This design was run with a modified .lib file in place of the original IHP SG13G2 PDK's. Gate delays, capacitances and power were changed (see the excerpt below), so these are not the results of the original IHP SG13G2. The PDK's .lef, .gds and wire RC files are unchanged.

--- config.mk ---
export PLATFORM = ihp-sg13g2
export DESIGN_NAME = button_conditioner
export DESIGN_NICKNAME = d
export VERILOG_FILES = /design/src/rtl/btn_pkg.sv /design/src/rtl/button_channel.sv /design/src/rtl/button_conditioner.sv
export SDC_FILE = /design/constraint.sdc
export NUM_CORES = 1
export LEC_CHECK = 0
export ABC_AREA = 1
export BUFFER_PORTS_ARGS = -buffer_cell sg13g2_buf_2
export CORE_UTILIZATION = 55
export CTS_BUF_LIST = sg13g2_buf_8
export CTS_CLUSTER_DIAMETER = 120
export DETAILED_ROUTE_END_ITERATION = 7
export LIB_FILES = /design/modified/sg13g2_stdcell_typ_1p20V_25C.lib
export PLACE_DENSITY = 0.86
export SYNTH_ARGS = -nofsm -noshare
export SYNTH_HDL_FRONTEND = slang
export SYNTH_SLANG_ARGS = --single-unit
--- constraint.sdc ---
create_clock -name clk -period 1.6 [get_ports clk]
set_input_delay 0.32 -clock clk [delete_from_list [all_inputs] [get_ports clk]]
set_output_delay 0.32 -clock clk [all_outputs]
set_load 0.05 [all_outputs]
--- src/rtl/btn_pkg.sv ---
// Shared constants for the button conditioner: board-clock defaults and the
// counter-width helper. Long-press logic is enabled with `BTN_LONG_PRESS_EN.
package btn_pkg;

  // Defaults for a 125 MHz board clock: 10 ms debounce, 1 s long press.
  localparam int DEBOUNCE_CYCLES_125M = 1250000;
  localparam int LONG_CYCLES_125M     = 125000000;

  // One counter width wide enough for both the debounce and hold counts.
  function automatic int cnt_w(input int deb, input int lng);
    int m;
    m = (deb > lng) ? deb : lng;
    return $clog2(m + 1);
  endfunction

endpackage

--- src/rtl/button_channel.sv ---
// One button channel: 2-flop synchroniser, debounce counter, press/release
// strobes and, with `BTN_LONG_PRESS_EN defined, a saturating hold counter
// driving the long-press strobe. Without the macro long_o is tied low.
module button_channel
  import btn_pkg::*;
#(
  parameter int DEBOUNCE_CYCLES = DEBOUNCE_CYCLES_125M,
  parameter int LONG_CYCLES     = LONG_CYCLES_125M,
  parameter int CNT_W           = cnt_w(DEBOUNCE_CYCLES_125M, LONG_CYCLES_125M)
) (
  input  logic clk,
  input  logic rst_n,
  input  logic btn_raw_i,
  output logic level_o,
  output logic press_o,
  output logic release_o,
  output logic long_o
);

  logic             meta_q, sync_q;
  logic             level_q, level_d;
  logic [CNT_W-1:0] db_cnt_q, db_cnt_d;
  logic             press_q, press_d, rel_q, rel_d;

  // Synchroniser: nothing between the two flops.
  always_ff @(posedge clk or negedge rst_n) begin
    if (!rst_n) begin
      meta_q <= 1'b0;
      sync_q <= 1'b0;
    end else begin
      meta_q <= btn_raw_i;
      sync_q <= meta_q;
    end
  end

  // Debounce: count while sync disagrees with the level; accept on the last count.
  always_comb begin
    level_d  = level_q;
    db_cnt_d = '0;
    press_d  = 1'b0;
    rel_d    = 1'b0;
    if (sync_q != level_q) begin
      if (db_cnt_q == CNT_W'(DEBOUNCE_CYCLES - 1)) begin
        level_d = sync_q;
        press_d = sync_q;
        rel_d   = ~sync_q;
      end else begin
        db_cnt_d = db_cnt_q + 1'b1;
      end
    end
  end

  // Debounce state and strobes; strobes coincide with the first new-level cycle.
  always_ff @(posedge clk or negedge rst_n) begin
    if (!rst_n) begin
      level_q  <= 1'b0;
      db_cnt_q <= '0;
      press_q  <= 1'b0;
      rel_q    <= 1'b0;
    end else begin
      level_q  <= level_d;
      db_cnt_q <= db_cnt_d;
      press_q  <= press_d;
      rel_q    <= rel_d;
    end
  end

  assign level_o   = level_q;
  assign press_o   = press_q;
  assign release_o = rel_q;

`ifdef BTN_LONG_PRESS_EN
  logic [CNT_W-1:0] hold_q, hold_d;
  logic             long_q, long_d;

  // Hold counter: clears while released, saturates at LONG_CYCLES; strobe on arrival.
  always_comb begin
    hold_d = '0;
    long_d = 1'b0;
    if (level_q) begin
      if (hold_q != CNT_W'(LONG_CYCLES)) begin
        hold_d = hold_q + 1'b1;
        long_d = (hold_q == CNT_W'(LONG_CYCLES - 1));
      end else begin
        hold_d = hold_q;
      end
    end
  end

  // Hold counter and long-press strobe registers.
  always_ff @(posedge clk or negedge rst_n) begin
    if (!rst_n) begin
      hold_q <= '0;
      long_q <= 1'b0;
    end else begin
      hold_q <= hold_d;
      long_q <= long_d;
    end
  end

  assign long_o = long_q;
`else
  assign long_o = 1'b0;
`endif

endmodule

--- src/rtl/button_conditioner.sv ---
// Conditions N_BTN raw asynchronous buttons into debounced levels and
// single-cycle press/release/long-press strobes, one independent channel per
// button. Long press is present only with `BTN_LONG_PRESS_EN defined.
module button_conditioner
  import btn_pkg::*;
#(
  parameter int N_BTN           = 4,
  parameter int DEBOUNCE_CYCLES = DEBOUNCE_CYCLES_125M,
  parameter int LONG_CYCLES     = LONG_CYCLES_125M
) (
  input  logic             clk,
  input  logic             rst_n,
  input  logic [N_BTN-1:0] btn_raw,
  output logic [N_BTN-1:0] btn_level,
  output logic [N_BTN-1:0] press_pulse,
  output logic [N_BTN-1:0] release_pulse,
  output logic [N_BTN-1:0] long_pulse
);

  localparam int CNT_W = cnt_w(DEBOUNCE_CYCLES, LONG_CYCLES);

  for (genvar g = 0; g < N_BTN; g++) begin : g_ch
    button_channel #(
      .DEBOUNCE_CYCLES (DEBOUNCE_CYCLES),
      .LONG_CYCLES     (LONG_CYCLES),
      .CNT_W           (CNT_W)
    ) u_ch (
      .clk       (clk),
      .rst_n     (rst_n),
      .btn_raw_i (btn_raw[g]),
      .level_o   (btn_level[g]),
      .press_o   (press_pulse[g]),
      .release_o (release_pulse[g]),
      .long_o    (long_pulse[g])
    );
  end

endmodule

--- ihp-sg13g2_excerpts/config.mk ---
# Some lines of ihp-sg13g2/config.mk
# A value set with ?= is a default, which the design's own settings replace.
export DONT_USE_CELLS += \
sg13g2_lgcp_1 \
sg13g2_sighold \
sg13g2_slgcp_1 \
sg13g2_dfrbp_2
export IO_PLACER_V ?= Metal2
export IO_PLACER_H ?= Metal3
export MIN_ROUTING_LAYER    ?= Metal2
export MAX_ROUTING_LAYER    ?= Metal5
--- ihp-sg13g2_excerpts/tech.lef ---
# Some lines of ihp-sg13g2/lef/sg13g2_tech.lef
LAYER Metal2
  TYPE ROUTING ;
  DIRECTION VERTICAL ;
  PITCH 0.48 ;
  WIDTH 0.20 ;
END Metal2
LAYER Metal3
  TYPE ROUTING ;
  DIRECTION HORIZONTAL ;
  PITCH 0.42 ;
  WIDTH 0.20 ;
END Metal3
LAYER Metal4
  TYPE ROUTING ;
  DIRECTION VERTICAL ;
  PITCH 0.48 ;
  WIDTH 0.20 ;
END Metal4
LAYER Metal5
  TYPE ROUTING ;
  DIRECTION HORIZONTAL ;
  PITCH 0.42 ;
  WIDTH 0.20 ;
END Metal5
# Some lines of ihp-sg13g2/lef/sg13g2_stdcell.lef
SITE CoreSite
  CLASS CORE ;
  SIZE 0.48 BY 3.78 ;
END CoreSite
--- ihp-sg13g2_excerpts/setRC.tcl ---
# Some lines of ihp-sg13g2/setRC.tcl
# Resistance in kohm and capacitance in pF, per um of wire. Final timing uses extracted values instead.
set_layer_rc -layer Metal2 -resistance 2.53519E-03 -capacitance 1.69121E-04
set_layer_rc -layer Metal3 -resistance 1.54329E-03 -capacitance 1.82832E-04
set_layer_rc -layer Metal4 -resistance 6.31424E-04 -capacitance 1.66454E-04
set_layer_rc -layer Metal5 -resistance 6.84051E-04 -capacitance 8.57431E-05
set_wire_rc -signal -resistance 2.07259E-03 -capacitance 1.73072E-04
set_wire_rc -clock -resistance 2.48603E-03 -capacitance 1.44812E-04
--- ihp-sg13g2_excerpts/modified/cells.lib ---
/* modified .lib (not the original values) */
/* Excerpt of the modified library that the flow read. It holds, for a selection of cell families,
   the type with the most instances after synthesis (run 1). Some cells of the worst setup path
   after synthesis (run 1) are included. Delay tables are given for some arcs of that path, cut to
   the rows and columns near its slews and loads. Further tables are examples, with their first few
   index points only. Other cells, attributes and tables are omitted. */
/* /design/modified/sg13g2_stdcell_typ_1p20V_25C.lib (modified) */
library (sg13g2_stdcell_typ_1p20V_25C) {
  delay_model : table_lookup;
  capacitive_load_unit (1,pf);
  leakage_power_unit : "1pW";
  time_unit : "1ns";
  voltage_unit : "1V";
  nom_voltage : 1.2;
  power_lut_template (POWER_7x7ds1) {
    variable_1 : input_transition_time;
    variable_2 : total_output_net_capacitance;
  }
  lu_table_template (TIMING_DELAY_7x7ds1) {
    variable_1 : input_net_transition;
    variable_2 : total_output_net_capacitance;
  }
  power_lut_template (passive_POWER_7x1ds1) {
    variable_1 : input_transition_time;
  }
  cell (sg13g2_a21oi_1) {
    area : 9.072;
    cell_leakage_power : 104.174;
    pin (Y) {
      direction : "output";
      function : "!((A1*A2)+B1)";
      timing () {
        related_pin : "A1";
        timing_sense : negative_unate;
        timing_type : combinational;
        cell_rise (TIMING_DELAY_7x7ds1) {
          index_1 ("0.0186, 0.0966");
          index_2 ("0.001, 0.0234");
          values ( \
            "0.0239242, 0.0911385", \
            "0.0370504, 0.107693" \
          );
        }
      }
    }
    pin (A1) {
      direction : "input";
      capacitance : 0.00322489;
    }
    pin (A2) {
      direction : "input";
      capacitance : 0.00326295;
    }
    pin (B1) {
      direction : "input";
      capacitance : 0.00307977;
    }
  }
  cell (sg13g2_and2_1) {
    area : 9.072;
    cell_leakage_power : 77.0616;
    pin (X) {
      direction : "output";
      function : "(A*B)";
      timing () {
        related_pin : "A";
        timing_sense : positive_unate;
        timing_type : combinational;
        cell_rise (TIMING_DELAY_7x7ds1) {
          index_1 ("0.0186, 0.0966");
          index_2 ("0.001, 0.0234");
          values ( \
            "0.0424304, 0.0864525", \
            "0.0630318, 0.107677" \
          );
        }
      }
    }
    pin (A) {
      direction : "input";
      capacitance : 0.00300022;
    }
    pin (B) {
      direction : "input";
      capacitance : 0.00299262;
    }
  }
  cell (sg13g2_buf_1) {
    area : 7.2576;
    cell_leakage_power : 97.079;
    pin (X) {
      direction : "output";
      function : "A";
      timing () {
        related_pin : "A";
        timing_sense : positive_unate;
        timing_type : combinational;
        cell_rise (TIMING_DELAY_7x7ds1) {
          index_1 ("0.0186, 0.0966, 0.174");
          index_2 ("0.001, 0.0234");
          values ( \
            "0.0288265, 0.0668827", \
            "0.0481251, 0.0865522", \
            "0.060197, 0.0990518" \
          );
        }
      }
    }
    pin (A) {
      direction : "input";
      capacitance : 0.00332718;
    }
  }
  cell (sg13g2_dfrbpq_1) {
    area : 48.9888;
    cell_leakage_power : 285.889;
    pin (Q) {
      direction : "output";
      function : "IQ";
      timing () {
        related_pin : "CLK";
        timing_sense : non_unate;
        timing_type : rising_edge;
        cell_rise (TIMING_DELAY_7x7ds1) {
          index_1 ("0.0186, 0.0966, 0.174");
          index_2 ("0.001, 0.0234");
          values ( \
            "0.0812822, 0.115209", \
            "0.100819, 0.135045", \
            "0.114167, 0.14833" \
          );
        }
      }
    }
    pin (CLK) {
      direction : "input";
      capacitance : 0.00310204;
      internal_power () {
        rise_power (passive_POWER_7x1ds1) {
          index_1 ("0.0186, 0.0966, 0.174");
          values ( \
            "0.0181168, 0.0174832, 0.0175265" \
          );
        }
      }
    }
    pin (D) {
      direction : "input";
      capacitance : 0.00158997;
    }
    pin (RESET_B) {
      direction : "input";
      capacitance : 0.00569706;
    }
    ff (IQ,IQN) {
      clear : "RESET_B'";
      clocked_on : "CLK";
      next_state : "D";
    }
  }
  cell (sg13g2_inv_1) {
    area : 5.4432;
    cell_leakage_power : 32.1316;
    pin (Y) {
      direction : "output";
      function : "!(A)";
      timing () {
        related_pin : "A";
        timing_sense : negative_unate;
        timing_type : combinational;
        cell_rise (TIMING_DELAY_7x7ds1) {
          index_1 ("0.0186, 0.0966, 0.174");
          index_2 ("0.001, 0.0234");
          values ( \
            "0.0141896, 0.0585789", \
            "0.027485, 0.0878915", \
            "0.0341269, 0.111111" \
          );
        }
      }
      internal_power () {
        related_pin : "A";
        rise_power (POWER_7x7ds1) {
          index_1 ("0.0186, 0.0966, 0.174");
          index_2 ("0.001, 0.0234");
          values ( \
            "0.00259641, 0.00333883", \
            "0.00259564, 0.00292555", \
            "0.00290939, 0.00283031" \
          );
        }
      }
    }
    pin (A) {
      direction : "input";
      capacitance : 0.00295347;
    }
  }
  cell (sg13g2_nand2_1) {
    area : 7.2576;
    cell_leakage_power : 60.1217;
    pin (Y) {
      direction : "output";
      function : "!(A*B)";
    }
    pin (A) {
      direction : "input";
      capacitance : 0.00372285;
    }
    pin (B) {
      direction : "input";
      capacitance : 0.00384177;
    }
  }
  cell (sg13g2_nand3_1) {
    area : 9.072;
    pin (Y) {
      direction : "output";
      function : "!(A*B*C)";
      timing () {
        related_pin : "A";
        timing_sense : negative_unate;
        timing_type : combinational;
        cell_fall (TIMING_DELAY_7x7ds1) {
          index_1 ("0.0186, 0.0966");
          index_2 ("0.001, 0.0234");
          values ( \
            "0.0338258, 0.138787", \
            "0.0534539, 0.167152" \
          );
        }
      }
    }
    pin (A) {
      direction : "input";
      capacitance : 0.0037149;
    }
    pin (B) {
      direction : "input";
      capacitance : 0.00388224;
    }
    pin (C) {
      direction : "input";
      capacitance : 0.00384313;
    }
  }
  cell (sg13g2_nor2_1) {
    area : 7.2576;
    cell_leakage_power : 41.4618;
    pin (Y) {
      direction : "output";
      function : "!(A+B)";
      internal_power () {
        related_pin : "B";
        rise_power (POWER_7x7ds1) {
          index_1 ("0.0186, 0.0966");
          index_2 ("0.001, 0.0234, 0.039");
          values ( \
            "0.00392906, 0.00466396, 0.00466837", \
            "0.00378234, 0.00421842, 0.0042809" \
          );
        }
      }
    }
    pin (A) {
      direction : "input";
      capacitance : 0.00361841;
    }
    pin (B) {
      direction : "input";
      capacitance : 0.00347368;
    }
  }
  cell (sg13g2_nor2_2) {
    area : 10.8864;
    pin (Y) {
      direction : "output";
      function : "!(A+B)";
      timing () {
        related_pin : "B";
        timing_sense : negative_unate;
        timing_type : combinational;
        cell_rise (TIMING_DELAY_7x7ds1) {
          index_1 ("0.0966, 0.174");
          index_2 ("0.001, 0.0234, 0.039");
          values ( \
            "0.047974, 0.123915, 0.16733", \
            "0.0577958, 0.1503, 0.197555" \
          );
        }
      }
    }
    pin (A) {
      direction : "input";
      capacitance : 0.00690595;
    }
    pin (B) {
      direction : "input";
      capacitance : 0.00666914;
    }
  }
  cell (sg13g2_tielo) {
    area : 7.2576;
    cell_leakage_power : 35.8658;
    pin (L_LO) {
      direction : "output";
      function : "0";
    }
  }
  cell (sg13g2_xnor2_1) {
    area : 14.5152;
    cell_leakage_power : 107.122;
    pin (Y) {
      direction : "output";
      function : "!(A^B)";
      timing () {
        related_pin : "A";
        timing_sense : non_unate;
        timing_type : combinational;
        cell_rise (TIMING_DELAY_7x7ds1) {
          index_1 ("0.0186, 0.0966, 0.174");
          index_2 ("0.001, 0.0234");
          values ( \
            "0.027742, 0.0950716", \
            "0.0417883, 0.111477", \
            "0.0505141, 0.125647" \
          );
        }
      }
    }
    pin (A) {
      direction : "input";
      capacitance : 0.00736454;
    }
    pin (B) {
      direction : "input";
      capacitance : 0.00666569;
    }
  }
}
# results with the modified .lib
== Cells and area after synthesis (run 1), for the excerpt's cell types ==
{| class="wikitable"
|+ Cells by type
! cell !! count !! total area (sq um)
|-
| nor2_1 || 129 || 936.2
|-
| dfrbpq_1 || 128 || 6270.6
|-
| inv_1 || 103 || 560.6
|-
| nand2_1 || 41 || 297.6
|-
| a21oi_1 || 26 || 235.9
|-
| buf_1 || 22 || 159.7
|-
| and2_1 || 17 || 154.2
|-
| nand3_1 || 11 || 99.8
|-
| xnor2_1 || 2 || 29.0
|-
| nor2_2 || 2 || 21.8
|-
| tielo || 1 || 7.3
|-
| other types (13) || 189 || 1919.6
|-
| all cells || 671 || 10692.3
|}

== Worst setup path after synthesis (run 1), arc by arc ==
Ideal clock, no wire load.

* Path kind: reg2reg
* Clock arrival at the launching flip-flop: 0.0000 ns

{| class="wikitable"
|+ Arcs
! cell !! timing arc !! transitions !! slew at the input (ns) !! fanout !! output load (pF) !! arc delay (ns) !! arrival at the output (ns)
|-
| dfrbpq_1 || CLK -> Q || rise -> rise || 0.0000 || 3 || 0.0148 || 0.0975 || 0.0975
|-
| nand2_2 || B -> Y || rise -> fall || 0.0365 || 2 || 0.0095 || 0.0446 || 0.1422
|-
| nor2b_2 || A -> Y || fall -> rise || 0.0324 || 3 || 0.0144 || 0.0698 || 0.2120
|-
| nand2_2 || A -> Y || rise -> fall || 0.0731 || 3 || 0.0127 || 0.0553 || 0.2672
|-
| nor2b_2 || A -> Y || fall -> rise || 0.0449 || 3 || 0.0144 || 0.0735 || 0.3408
|-
| nand2_2 || A -> Y || rise -> fall || 0.0749 || 4 || 0.0162 || 0.0626 || 0.4034
|-
| nor2b_2 || A -> Y || fall -> rise || 0.0524 || 4 || 0.0138 || 0.0740 || 0.4774
|-
| nand4_1 || A -> Y || rise -> fall || 0.0738 || 2 || 0.0095 || 0.1118 || 0.5892
|-
| nor2b_2 || A -> Y || fall -> rise || 0.1111 || 4 || 0.0147 || 0.0926 || 0.6818
|-
| nand4_1 || A -> Y || rise -> fall || 0.0850 || 3 || 0.0128 || 0.1362 || 0.8180
|-
| nor2_2 || B -> Y || fall -> rise || 0.1375 || 4 || 0.0147 || 0.1048 || 0.9228
|-
| nand4_1 || A -> Y || rise -> fall || 0.0892 || 5 || 0.0199 || 0.1826 || 1.1055
|-
| nor2b_2 || A -> Y || fall -> rise || 0.1920 || 4 || 0.0148 || 0.1093 || 1.2148
|-
| nand3_1 || A -> Y || rise -> fall || 0.0966 || 2 || 0.0062 || 0.0798 || 1.2945
|-
| a21oi_1 || A1 -> Y || fall -> rise || 0.0667 || 1 || 0.0030 || 0.0382 || 1.3327
|-
| and2_1 || A -> X || rise -> rise || 0.0264 || 1 || 0.0016 || 0.0456 || 1.3784
|}

* Data arrival time: 1.3784 ns
* Required time: 1.5410 ns
* Path slack: 0.1626 ns

# results with the modified .lib
==> results of run 1 <==
what timing repair did:
action | CTS | global route
setup endpoints to repair | 2 | 25
endpoints found under the hold margin | 0 | 0
setup buffers | 1 | 21
pin swaps | 0 | 9
gates resized for setup | 1 | 8
worst max-delay path, stage by stage, from the launching register on:
cell      delay [ns]
dfrbpq_1        0.10
nand2_2         0.05
nor2b_2         0.09
nand2_2         0.07
nor2b_2         0.10
nand2_2         0.08
inv_2           0.04
nand2_2         0.05
nor2_2          0.07
nand4_1         0.08
buf_2           0.06
nor2b_2         0.05
nand4_1         0.10
buf_2           0.07
nor2b_2         0.09
nand2_2         0.07
inv_2           0.03
nand3_1         0.09
buf_1           0.05
inv_1           0.04
nand2_1         0.04
a21oi_1         0.04
and2_1          0.05
power groups by stage:
| stage | Clock, mW | Sequential [mW] | Combinational, mW |
|---|---|---|---|
| 2_1_floorplan | 0 | 7.22 | 0.0734 |
| 3_3_place_gp | 0 | 7.22 | 0.144 |
| 3_5_place_dp | 0 | 7.22 | 0.149 |
| 4_1_cts | 5.40 | 7.19 | 0.152 |
| 5_1_grt | 5.57 | 7.19 | 0.165 |
| 6_report | 5.39 | 7.19 | 0.152 |
logic make-up (layout without fill, tap and decap cells):
family,count (synthesis),in the layout
flops,128,128
simple gates,387,387
compound gates,27,27
other cells,1,4
buf+inv,126,227
xor+xnor,2,2
stage by stage:
stage	hold slack [ns]	worst slack (ns)	util [%]	std cells	total power [mW]
after detailed placement	0.0948	-0.0229	58.0	704	7.37
after floorplan	0.0945	0.163	-	674	7.29
final	0.0842	0.0247	65.1	775	12.7
after CTS	0.0944	0.0000463	64.2	754	12.7
after global routing	0.0659	-0.0718	65.1	775	12.9
after global placement	0.0951	0.0861	58.0	704	7.36
cell type report:
class	count	area [sq um]	area share, %
flip-flops and latches	128	6270	51.0
multi-input cells	416	3690	30.0
clock buffers	49	1160	9.40
repair buffers	75	584	4.75
inverters	103	564	4.59
tie cells	4	29.0	0.236
sequential cells by signal (all words and copies together), names as in the netlist:
name,count
g_ch.u_ch.meta_q,4
g_ch.u_ch.db_cnt_q,108
g_ch.u_ch.release_o,4
g_ch.u_ch.press_o,4
g_ch.u_ch.level_o,4
g_ch.u_ch.sync_q,4
placed cells by master, fill, tap and decap left out:
| master | Yosys | routed |
|---|---|---|
| nand2_2 | 5 | 9 |
| tielo | 1 | 4 |
| dfrbpq_1 | 128 | 128 |
| inv_2 | 0 | 2 |
| and4_1 | 3 | 3 |
| inv_1 | 103 | 101 |
| nor2_2 | 2 | 4 |
| nand2_1 | 41 | 37 |
| a221oi_1 | 1 | 1 |
| nor3_2 | 1 | 1 |
| nor2b_2 | 16 | 16 |
| nand3_1 | 11 | 11 |
| nand4_1 | 27 | 27 |
| a21oi_1 | 26 | 26 |
| nor2_1 | 129 | 127 |
| buf_1 | 22 | 53 |
| nor4_1 | 13 | 13 |
| nand3b_1 | 1 | 1 |
| buf_2 | 0 | 22 |
| nand2b_1 | 1 | 1 |
| and3_1 | 5 | 5 |
| xnor2_1 | 2 | 2 |
| nor2b_1 | 14 | 14 |
| buf_8 | 1 | 49 |
| nor3_1 | 101 | 101 |
| and2_1 | 17 | 17 |
worst paths after layout:
kind                                                    startpoint                                   to  slack [ns]  depth (start not counted)
worst max-delay path            g_ch[0].u_ch.db_cnt_q[0]$_DFF_PN0_  g_ch[0].u_ch.db_cnt_q[23]$_DFF_PN0_        0.02                         22
max in group asynchronous                                    rst_n        g_ch[0].u_ch.meta_q$_DFF_PN0_        0.91                          4
worst min register to register       g_ch[3].u_ch.meta_q$_DFF_PN0_        g_ch[3].u_ch.sync_q$_DFF_PN0_        0.08                          0
worst min-delay path                 g_ch[3].u_ch.meta_q$_DFF_PN0_        g_ch[3].u_ch.sync_q$_DFF_PN0_        0.08                          0
worst max register to register  g_ch[0].u_ch.db_cnt_q[0]$_DFF_PN0_  g_ch[0].u_ch.db_cnt_q[23]$_DFF_PN0_        0.02                         22
min in group asynchronous                                    rst_n  g_ch[0].u_ch.db_cnt_q[23]$_DFF_PN0_        0.29                          1
routing by layer:
| layer | track usage (%) | up-vias | share of wire [%] |
|---|---|---|---|
| Metal1 | - | 2480 | - |
| Metal5 | 0 | - | 0.39 |
| Metal4 | 0.178 | 6 | 5.3 |
| Metal2 | 20.8 | 2200 | 54 |
| Metal3 | 11.2 | 202 | 40 |
==> results.toml, run 1 <==
[sta]
slew_headroom_pct = 88.8
finClkSkew_ns = 0.0158
drv_fanout = 1
layout_min_cycle_time_ns = 1.58
final_max_slew_viol_count = 0
max_freq_mhz = 635
finalSetupTns_ns = 0
setup_viol = 0
hold_viol = 0
worstMarginPinSlew_ns = 0.281
period_share_pct = 98.5

[detailed_routing]
wl_per_cell_microns = 22.3
routed_wl_microns = 17300
antenna_left = 0
drc = 0
metal4_wirelength_microns = 918
dr.first_iter.drc_count = 320
wl_metal2_microns = 9420
wl_metal3_microns = 6880
vias = 4888
avgViaCountPerCell = 6.31
firstDrtPassIters = 4

[cells_and_area]
final_layout_size_suffix_gt1_share_pct = 13.3
design_area_sq_um = 12300
antennaDiodeCount = 0
fillCellCount = 852
area_growth_pct = 15.0
nets = 783

[logic_synthesis]
netlist_area_sq_um = 10700
synth-simple-area-share_pct = 31.7
synth.most_common_cell = "nor2_1"
synth_comb_area_leader = "simple AND/OR/NAND/NOR gates"
synth-compound-area-share_pct = 2.34
syn_inst = 671
synth_common_cells = "nor2_1 (129), dfrbpq_1 (128), inv_1 (103)"
seq_area_frac_synth_pct = 58.6
synthMuxAreaShare_pct = 0
synth_warnings = 1
synth-xor-area-share_pct = 0.272
synth_ff_type = "dfrbpq_1"
synth_area_leaders = "dfrbpq_1 (59%), nor2_1 (8.8%), nor3_1 (8.6%)"
ys_types = 24
yosysTopAreaCell = "dfrbpq_1"
avgSynthCellArea_sq_um = 15.9
synth_top_area_share_pct = 58.6
ys_ff_latch = 128

[global_routing]
grt_max_degree = 17
globalRouteOverflowTotal = 0
grt_use_total_pct = 7.75
grt_pass1_wl_microns = 28500
antenna_found_initial = 0
grt_pass1_vias = 4733

[outcome]
outcome = "complete, but fails checks"
violations = "fanout limit"

[floorplanning]
dieArea_sq_um = 30400
rows = 36
initial_core_util_pct = 56.6
coreArea_sq_um = 18900
taps = 0
dieHeight_microns = 174
top_level_ports = 22
die_width_microns = 174

[setup_path]
critPathKind = "register to register"
crit_arrival_ns = 1.69
end_kind = "register"
worst-path-max-fanout = 4
startpoint_type = "register"
worstPathRequired_ns = 1.72

[cts]
clockRootBuffer = "buf_8"
path_clk_slew_ns = 0.01
clk_path_buf_depth = 3
clock_latency_ns = 0.19
cts_tree = "done"
clock_sinks = 128
cts_max_level = 5
numCtsBuffers = 49
postCtsHoldBufs = 0

[power_and_ir_drop]
leakage_nw = 311
combPwrFrac_pct = 1.2
swShare_pct = 10.8
vdd_drop_max_uv = 12400
clkPwrFrac_pct = 42.3
pwr-share-seq_pct = 56.5
internal_power_mw = 11.4
p_switching_mw = 1.38
power_density_nw_per_um2 = 1040

[worst_hold_path]
hold_path_class = "register to register"

[placed_design]
gp_congestion = 0.498
placed_cell_area_sq_um = 10900
portBuffers = 17
hpwl_microns = 11800

[run]
drv_cap = 0
No activity file was read; power rests on OpenSTA's default activity.
==> run 2, diff against run 1 <==
SETUP_SLACK_MARGIN = 0.05   (was unset)
# results with the modified .lib
==> results.toml, run 2 (synthesized netlist as in run 1, its figures left out) <==
[cts]
postCtsHoldBufs = 0
clockRootBuffer = "buf_8"
clock_sinks = 128
numCtsBuffers = 49
cts_max_level = 5
path_clk_slew_ns = 0.01
clock_latency_ns = 0.18
clk_path_buf_depth = 3
cts_tree = "done"

[placed_design]
portBuffers = 17
placed_cell_area_sq_um = 10900
gp_congestion = 0.498
post-place-ws_ns = -0.0229
hpwl_microns = 11800

[global_routing]
use_metal2_pct = 20.9
grt_use_total_pct = 7.79
globalRouteOverflowTotal = 0
grt_pass1_wl_microns = 28700
antenna_found_initial = 0
use_metal4_pct = 0.178
busiest_layer = "Metal2"
use_metal3_pct = 11.2
grt_max_degree = 17
grt_pass1_vias = 4752

[sta]
finClkSkew_ns = 0.00458
holdWs_ns = 0.0953
drv_fanout = 1
worstMarginPinSlew_ns = 0.252
grt_setup_unrepaired = "yes"
layout_min_cycle_time_ns = 1.54
hold_viol = 0
setup_viol = 0
slew_headroom_pct = 90.0
period_share_pct = 96.0
fin_ws_ns = 0.0639
final_max_slew_viol_count = 0
max_freq_mhz = 651

[cells_and_area]
area_growth_pct = 15.7
nets = 790
design_area_sq_um = 12400
antennaDiodeCount = 0
top_register = "g_ch.u_ch.db_cnt_q"
post-route-util_pct = 65.5
largest_register_ffs = 108
final_layout_size_suffix_gt1_share_pct = 14.3
layout_common_cells = "nor2_1 (126), dfrbpq_1 (126), nor3_1 (101)"

[setup_path]
crit_chain = "nand2_2, nor2b_2, nand2_2, nor2b_2, nand2_2, inv_2, nand2_2, nor2_2, nand4_1, buf_2, nor2b_2, nand4_1, buf_2, nor2b_2, nand2_2, inv_2, nand3_1, nor2_2, buf_2, a21oi_2, inv_2, a21oi_1"
startpoint_type = "register"
crit_path_start = "g_ch[0].u_ch.db_cnt_q[0]$_DFF_PN0_"
slowest_delay_ns = 0.11
endpoint = "g_ch[0].u_ch.db_cnt_q[24]$_DFF_PN0_"
worst-path-max-fanout = 4
rrSetupSlack_ns = 0.06
worstPathRequired_ns = 1.72
path_common_cell = "nand2_2"
cp_slowest_cell = "nor2_2"
rr_endpoint = "g_ch[0].u_ch.db_cnt_q[24]$_DFF_PN0_"
crit_arrival_ns = 1.65
critPathKind = "register to register"
r2r_cells = 22
r2r-start = "g_ch[0].u_ch.db_cnt_q[0]$_DFF_PN0_"
end_kind = "register"

[worst_hold_path]
min_from = "g_ch[3].u_ch.meta_q$_DFF_PN0_"
hold_path_class = "register to register"

[power_and_ir_drop]
leakage_nw = 309
vdd_drop_max_uv = 12400
power_density_nw_per_um2 = 1030

[detailed_routing]
dr.first_iter.drc_count = 404
avgViaCountPerCell = 6.31
antenna_left = 0
vias = 4936
drc = 0
wl_metal3_microns = 6960
firstDrtPassIters = 5
routed_wl_microns = 17300
wl_per_cell_microns = 22.1
metal4_wirelength_microns = 943
wl_metal2_microns = 9380

[floorplanning]
initial_core_util_pct = 56.6
taps = 0
coreArea_sq_um = 18900
dieArea_sq_um = 30400
die_width_microns = 174
dieHeight_microns = 174
rows = 36
top_level_ports = 22

[outcome]
violations = "fanout limit"
outcome = "complete, but fails checks"

[run]
drv_cap = 0
## run 2: worst max-delay path, delay by kind of cell (launching register included)
kind | cells | cell delay (ns)
AND/OR/NAND/NOR | 14 | 1.06
buffers and inverters | 6 | 0.27
flip-flops | 1 | 0.10
AO/OA/AOI/OAI | 2 | 0.04
## run 2: worst min path at each step
| stage | to | slack (ns) | cells after the start |
|---|---|---|---|
| finish | g_ch[3].u_ch.sync_q$_DFF_PN0_ | 0.1 | 0 |
| global route | g_ch[3].u_ch.sync_q$_DFF_PN0_ | 0.09 | 0 |
| CTS | g_ch[3].u_ch.sync_q$_DFF_PN0_ | 0.09 | 0 |
| detailed placement | g_ch[1].u_ch.sync_q$_DFF_PN0_ | 0.09 | 0 |
| global placement | g_ch[1].u_ch.sync_q$_DFF_PN0_ | 0.1 | 0 |
| floorplan | g_ch[0].u_ch.sync_q$_DFF_PN0_ | 0.09 | 0 |
## run 2: routing by layer
layer | part of all wire (%) | vias to the layer above
Metal5 | 0 | -
Metal4 | 5.5 | 0
Metal3 | 40 | 205
Metal2 | 54 | 2239
Metal1 | - | 2492
## run 2: repair_timing
action / CTS / global route
setup buffers: 6 / 23
pin swaps: 0 / 12
setup endpoints to repair: 12 / 24
gates resized for setup: 1 / 17
## run 2: power breakdown
group          internal [mW]  switching (mW)
logic                 0.0503           0.103
registers               7.18          0.0143
clock network           4.13            1.25
total                   11.4            1.37
## run 2: final cells by class
cell class                 count  area [sq um]
inverter                     103           568
multi-input combinational    416          3710
clock buffer                  49          1160
sequential                   128          6270
timing repair buffer          82           639
fill                         841          6510
tie                            4          29.0
## run 2: metrics by stage
step                TNS [ns]  instances  power (mW)
global route         -0.0819        782        12.9
detailed placement   -0.0306        704        7.37
finish                     0        782        12.7
CTS                        0        759        12.7
global placement           0        704        7.36
floorplan                  0        674        7.29
==> run 3, diff against run 2 <==
--- a/config.mk
+++ b/config.mk
@@ -13,2 +13,3 @@
 export DETAILED_ROUTE_END_ITERATION = 7
+export HOLD_SLACK_MARGIN = 0.15
 export LIB_FILES = /design/modified/sg13g2_stdcell_typ_1p20V_25C.lib
--- a/constraint.sdc
+++ b/constraint.sdc
@@ -3,2 +3,2 @@
 set_output_delay 0.32 -clock clk [all_outputs]
-set_load 0.05 [all_outputs]
+set_load 0.01 [all_outputs]
# results with the modified .lib
==> results.toml, run 3 (synthesized netlist as in run 1, its figures left out) <==
[outcome]
outcome = "complete, but fails checks"
violations = "fanout limit"

[cells_and_area]
largest_register_ffs = 108
seq_area_sq_um = 6270
instances_no_fill = 786
layout_common_cells = "nor2_1 (126), dfrbpq_1 (126), nor3_1 (101)"
antennaDiodeCount = 0
multi_input_area_sq_um = 3710
nets = 794
fillCellCount = 835
design_area_sq_um = 12400
top_register = "g_ch.u_ch.db_cnt_q"
final_layout_size_suffix_gt1_share_pct = 14.2
area_growth_pct = 16.3

[power_and_ir_drop]
leakage_nw = 308
power_density_nw_per_um2 = 1020
internal_power_mw = 11.4
swShare_pct = 10.7
clkPwrFrac_pct = 42.3
vdd_drop_max_uv = 12400
power.total_mw = 12.7
p_switching_mw = 1.37
combPwrFrac_pct = 1.2
pwr-share-seq_pct = 56.5

[floorplanning]
rows = 36
dieArea_sq_um = 30400
dieHeight_microns = 174
initial_core_util_pct = 56.6
top_level_ports = 22
coreArea_sq_um = 18900
die_width_microns = 174
taps = 0

[global_routing]
use_metal3_pct = 11.2
grt_max_degree = 17
grt_pass1_wl_microns = 28800
grt_pass1_vias = 4768
use_metal4_pct = 0.178
globalRouteOverflowTotal = 0
use_metal2_pct = 21.1
antenna_found_initial = 0
busiest_layer = "Metal2"
grt_use_total_pct = 7.82

[placed_design]
post-place-ws_ns = -0.0229
portBuffers = 17
hpwl_microns = 11800
placed_cell_area_sq_um = 10900
dp.cells = 704
gp_congestion = 0.498

[sta]
grt_setup_unrepaired = "yes"
hold_viol = 0
finClkSkew_ns = 0.00672
max_freq_mhz = 649
fin_ws_ns = 0.0580
layout_min_cycle_time_ns = 1.54
period_share_pct = 96.4
worstMarginPinSlew_ns = 0.270
setup_viol = 0
slew_headroom_pct = 89.2
final_max_slew_viol_count = 0
drv_fanout = 1

[setup_path]
crit_arrival_ns = 1.66
worst-path-max-fanout = 4
startpoint_type = "register"
worstPathRequired_ns = 1.72
critPathKind = "register to register"
end_kind = "register"

[cts]
path_clk_slew_ns = 0.01
numCtsBuffers = 49
clock_latency_ns = 0.18
clockRootBuffer = "buf_8"
clock_sinks = 128
clk_path_buf_depth = 3
cts_tree = "done"
cts_max_level = 5

[detailed_routing]
vias = 4971
routed_wl_microns = 17400
dr.first_iter.drc_count = 371
wl_per_cell_microns = 22.2
antenna_left = 0
firstDrtPassIters = 5
avgViaCountPerCell = 6.32
drc = 0

[worst_hold_path]
hold_path_class = "register to register"

[run]
drv_cap = 0
## run 3: changes by cell type in the layout (fill, tap and decap cells not counted), sizes merged
cell and delta:
dlygate4sd3 +4
## run 3: routing by layer
metal / routed length [microns] / share of wire, %
Metal2: 9540 / 55
Metal3: 6950 / 40
Metal4: 923 / 5.3
Metal5: 1 / 0.0057
## run 3: power by group through the flow
stage / clock network, mW / logic (mW) / registers [mW]
after floorplan: 0 / 0.0661 / 7.22
after global placement: 0 / 0.137 / 7.22
after detailed placement: 0 / 0.142 / 7.22
after CTS: 5.40 / 0.155 / 7.19
after global routing: 5.57 / 0.171 / 7.19
final: 5.39 / 0.157 / 7.19
## run 3: worst paths after layout
path                                                    startpoint                                  end  slack, ns  depth (start not counted)
worst min-delay path            g_ch[0].u_ch.db_cnt_q[0]$_DFF_PN0_   g_ch[0].u_ch.db_cnt_q[0]$_DFF_PN0_       0.15                          1
worst min register to register  g_ch[0].u_ch.db_cnt_q[0]$_DFF_PN0_   g_ch[0].u_ch.db_cnt_q[0]$_DFF_PN0_       0.15                          1
worst max register to register  g_ch[0].u_ch.db_cnt_q[0]$_DFF_PN0_  g_ch[0].u_ch.db_cnt_q[24]$_DFF_PN0_       0.06                         22
worst max-delay path            g_ch[0].u_ch.db_cnt_q[0]$_DFF_PN0_  g_ch[0].u_ch.db_cnt_q[24]$_DFF_PN0_       0.06                         22
min in group asynchronous                                    rst_n  g_ch[0].u_ch.db_cnt_q[24]$_DFF_PN0_       0.29                          1
max in group asynchronous                                    rst_n  g_ch[3].u_ch.db_cnt_q[20]$_DFF_PN0_       0.91                          4
## run 3: area by class of cell
type / instances / area share, %
flip-flops and latches: 128 / 50.5
clock buffers: 49 / 9.29
repair buffers: 86 / 5.66
multi-input cells: 416 / 29.8
tie cells: 4 / 0.233
inverters: 103 / 4.57
## run 3: what timing repair did
item	4_1_cts	5_1_grt
setup buffers	6	23
pin swaps	0	12
gates cloned	0	0
gates resized for setup	1	17
endpoints found under the setup margin	12	24
endpoints found under the hold margin	4	0
hold buffers	4	0
## run 3: through the flow
step | util, % | TNS, ns | hold slack (ns)
6_report | 65.9 | 0 | 0.154
5_1_grt | 65.9 | -0.0803 | 0.162
4_1_cts | 64.7 | 0 | 0.156
3_5_place_dp | 58.0 | -0.0306 | 0.0948
3_3_place_gp | 58.0 | 0 | 0.0951
2_1_floorplan | - | 0 | 0.0945
## run 3: worst max-delay path, stage by stage (launching register included)
cell      delay, ns
dfrbpq_2       0.10
nand2_2        0.04
nor2b_2        0.08
nand2_2        0.07
nor2b_2        0.10
nand2_2        0.08
inv_2          0.04
nand2_2        0.04
nor2_2         0.07
nand4_1        0.08
buf_2          0.06
nor2b_2        0.05
nand4_1        0.09
buf_2          0.06
nor2b_2        0.09
nand2_2        0.07
inv_2          0.03
nand3_1        0.10
nor2_2         0.11
buf_2          0.06
a21oi_2        0.03
inv_2          0.02
a21oi_1        0.01
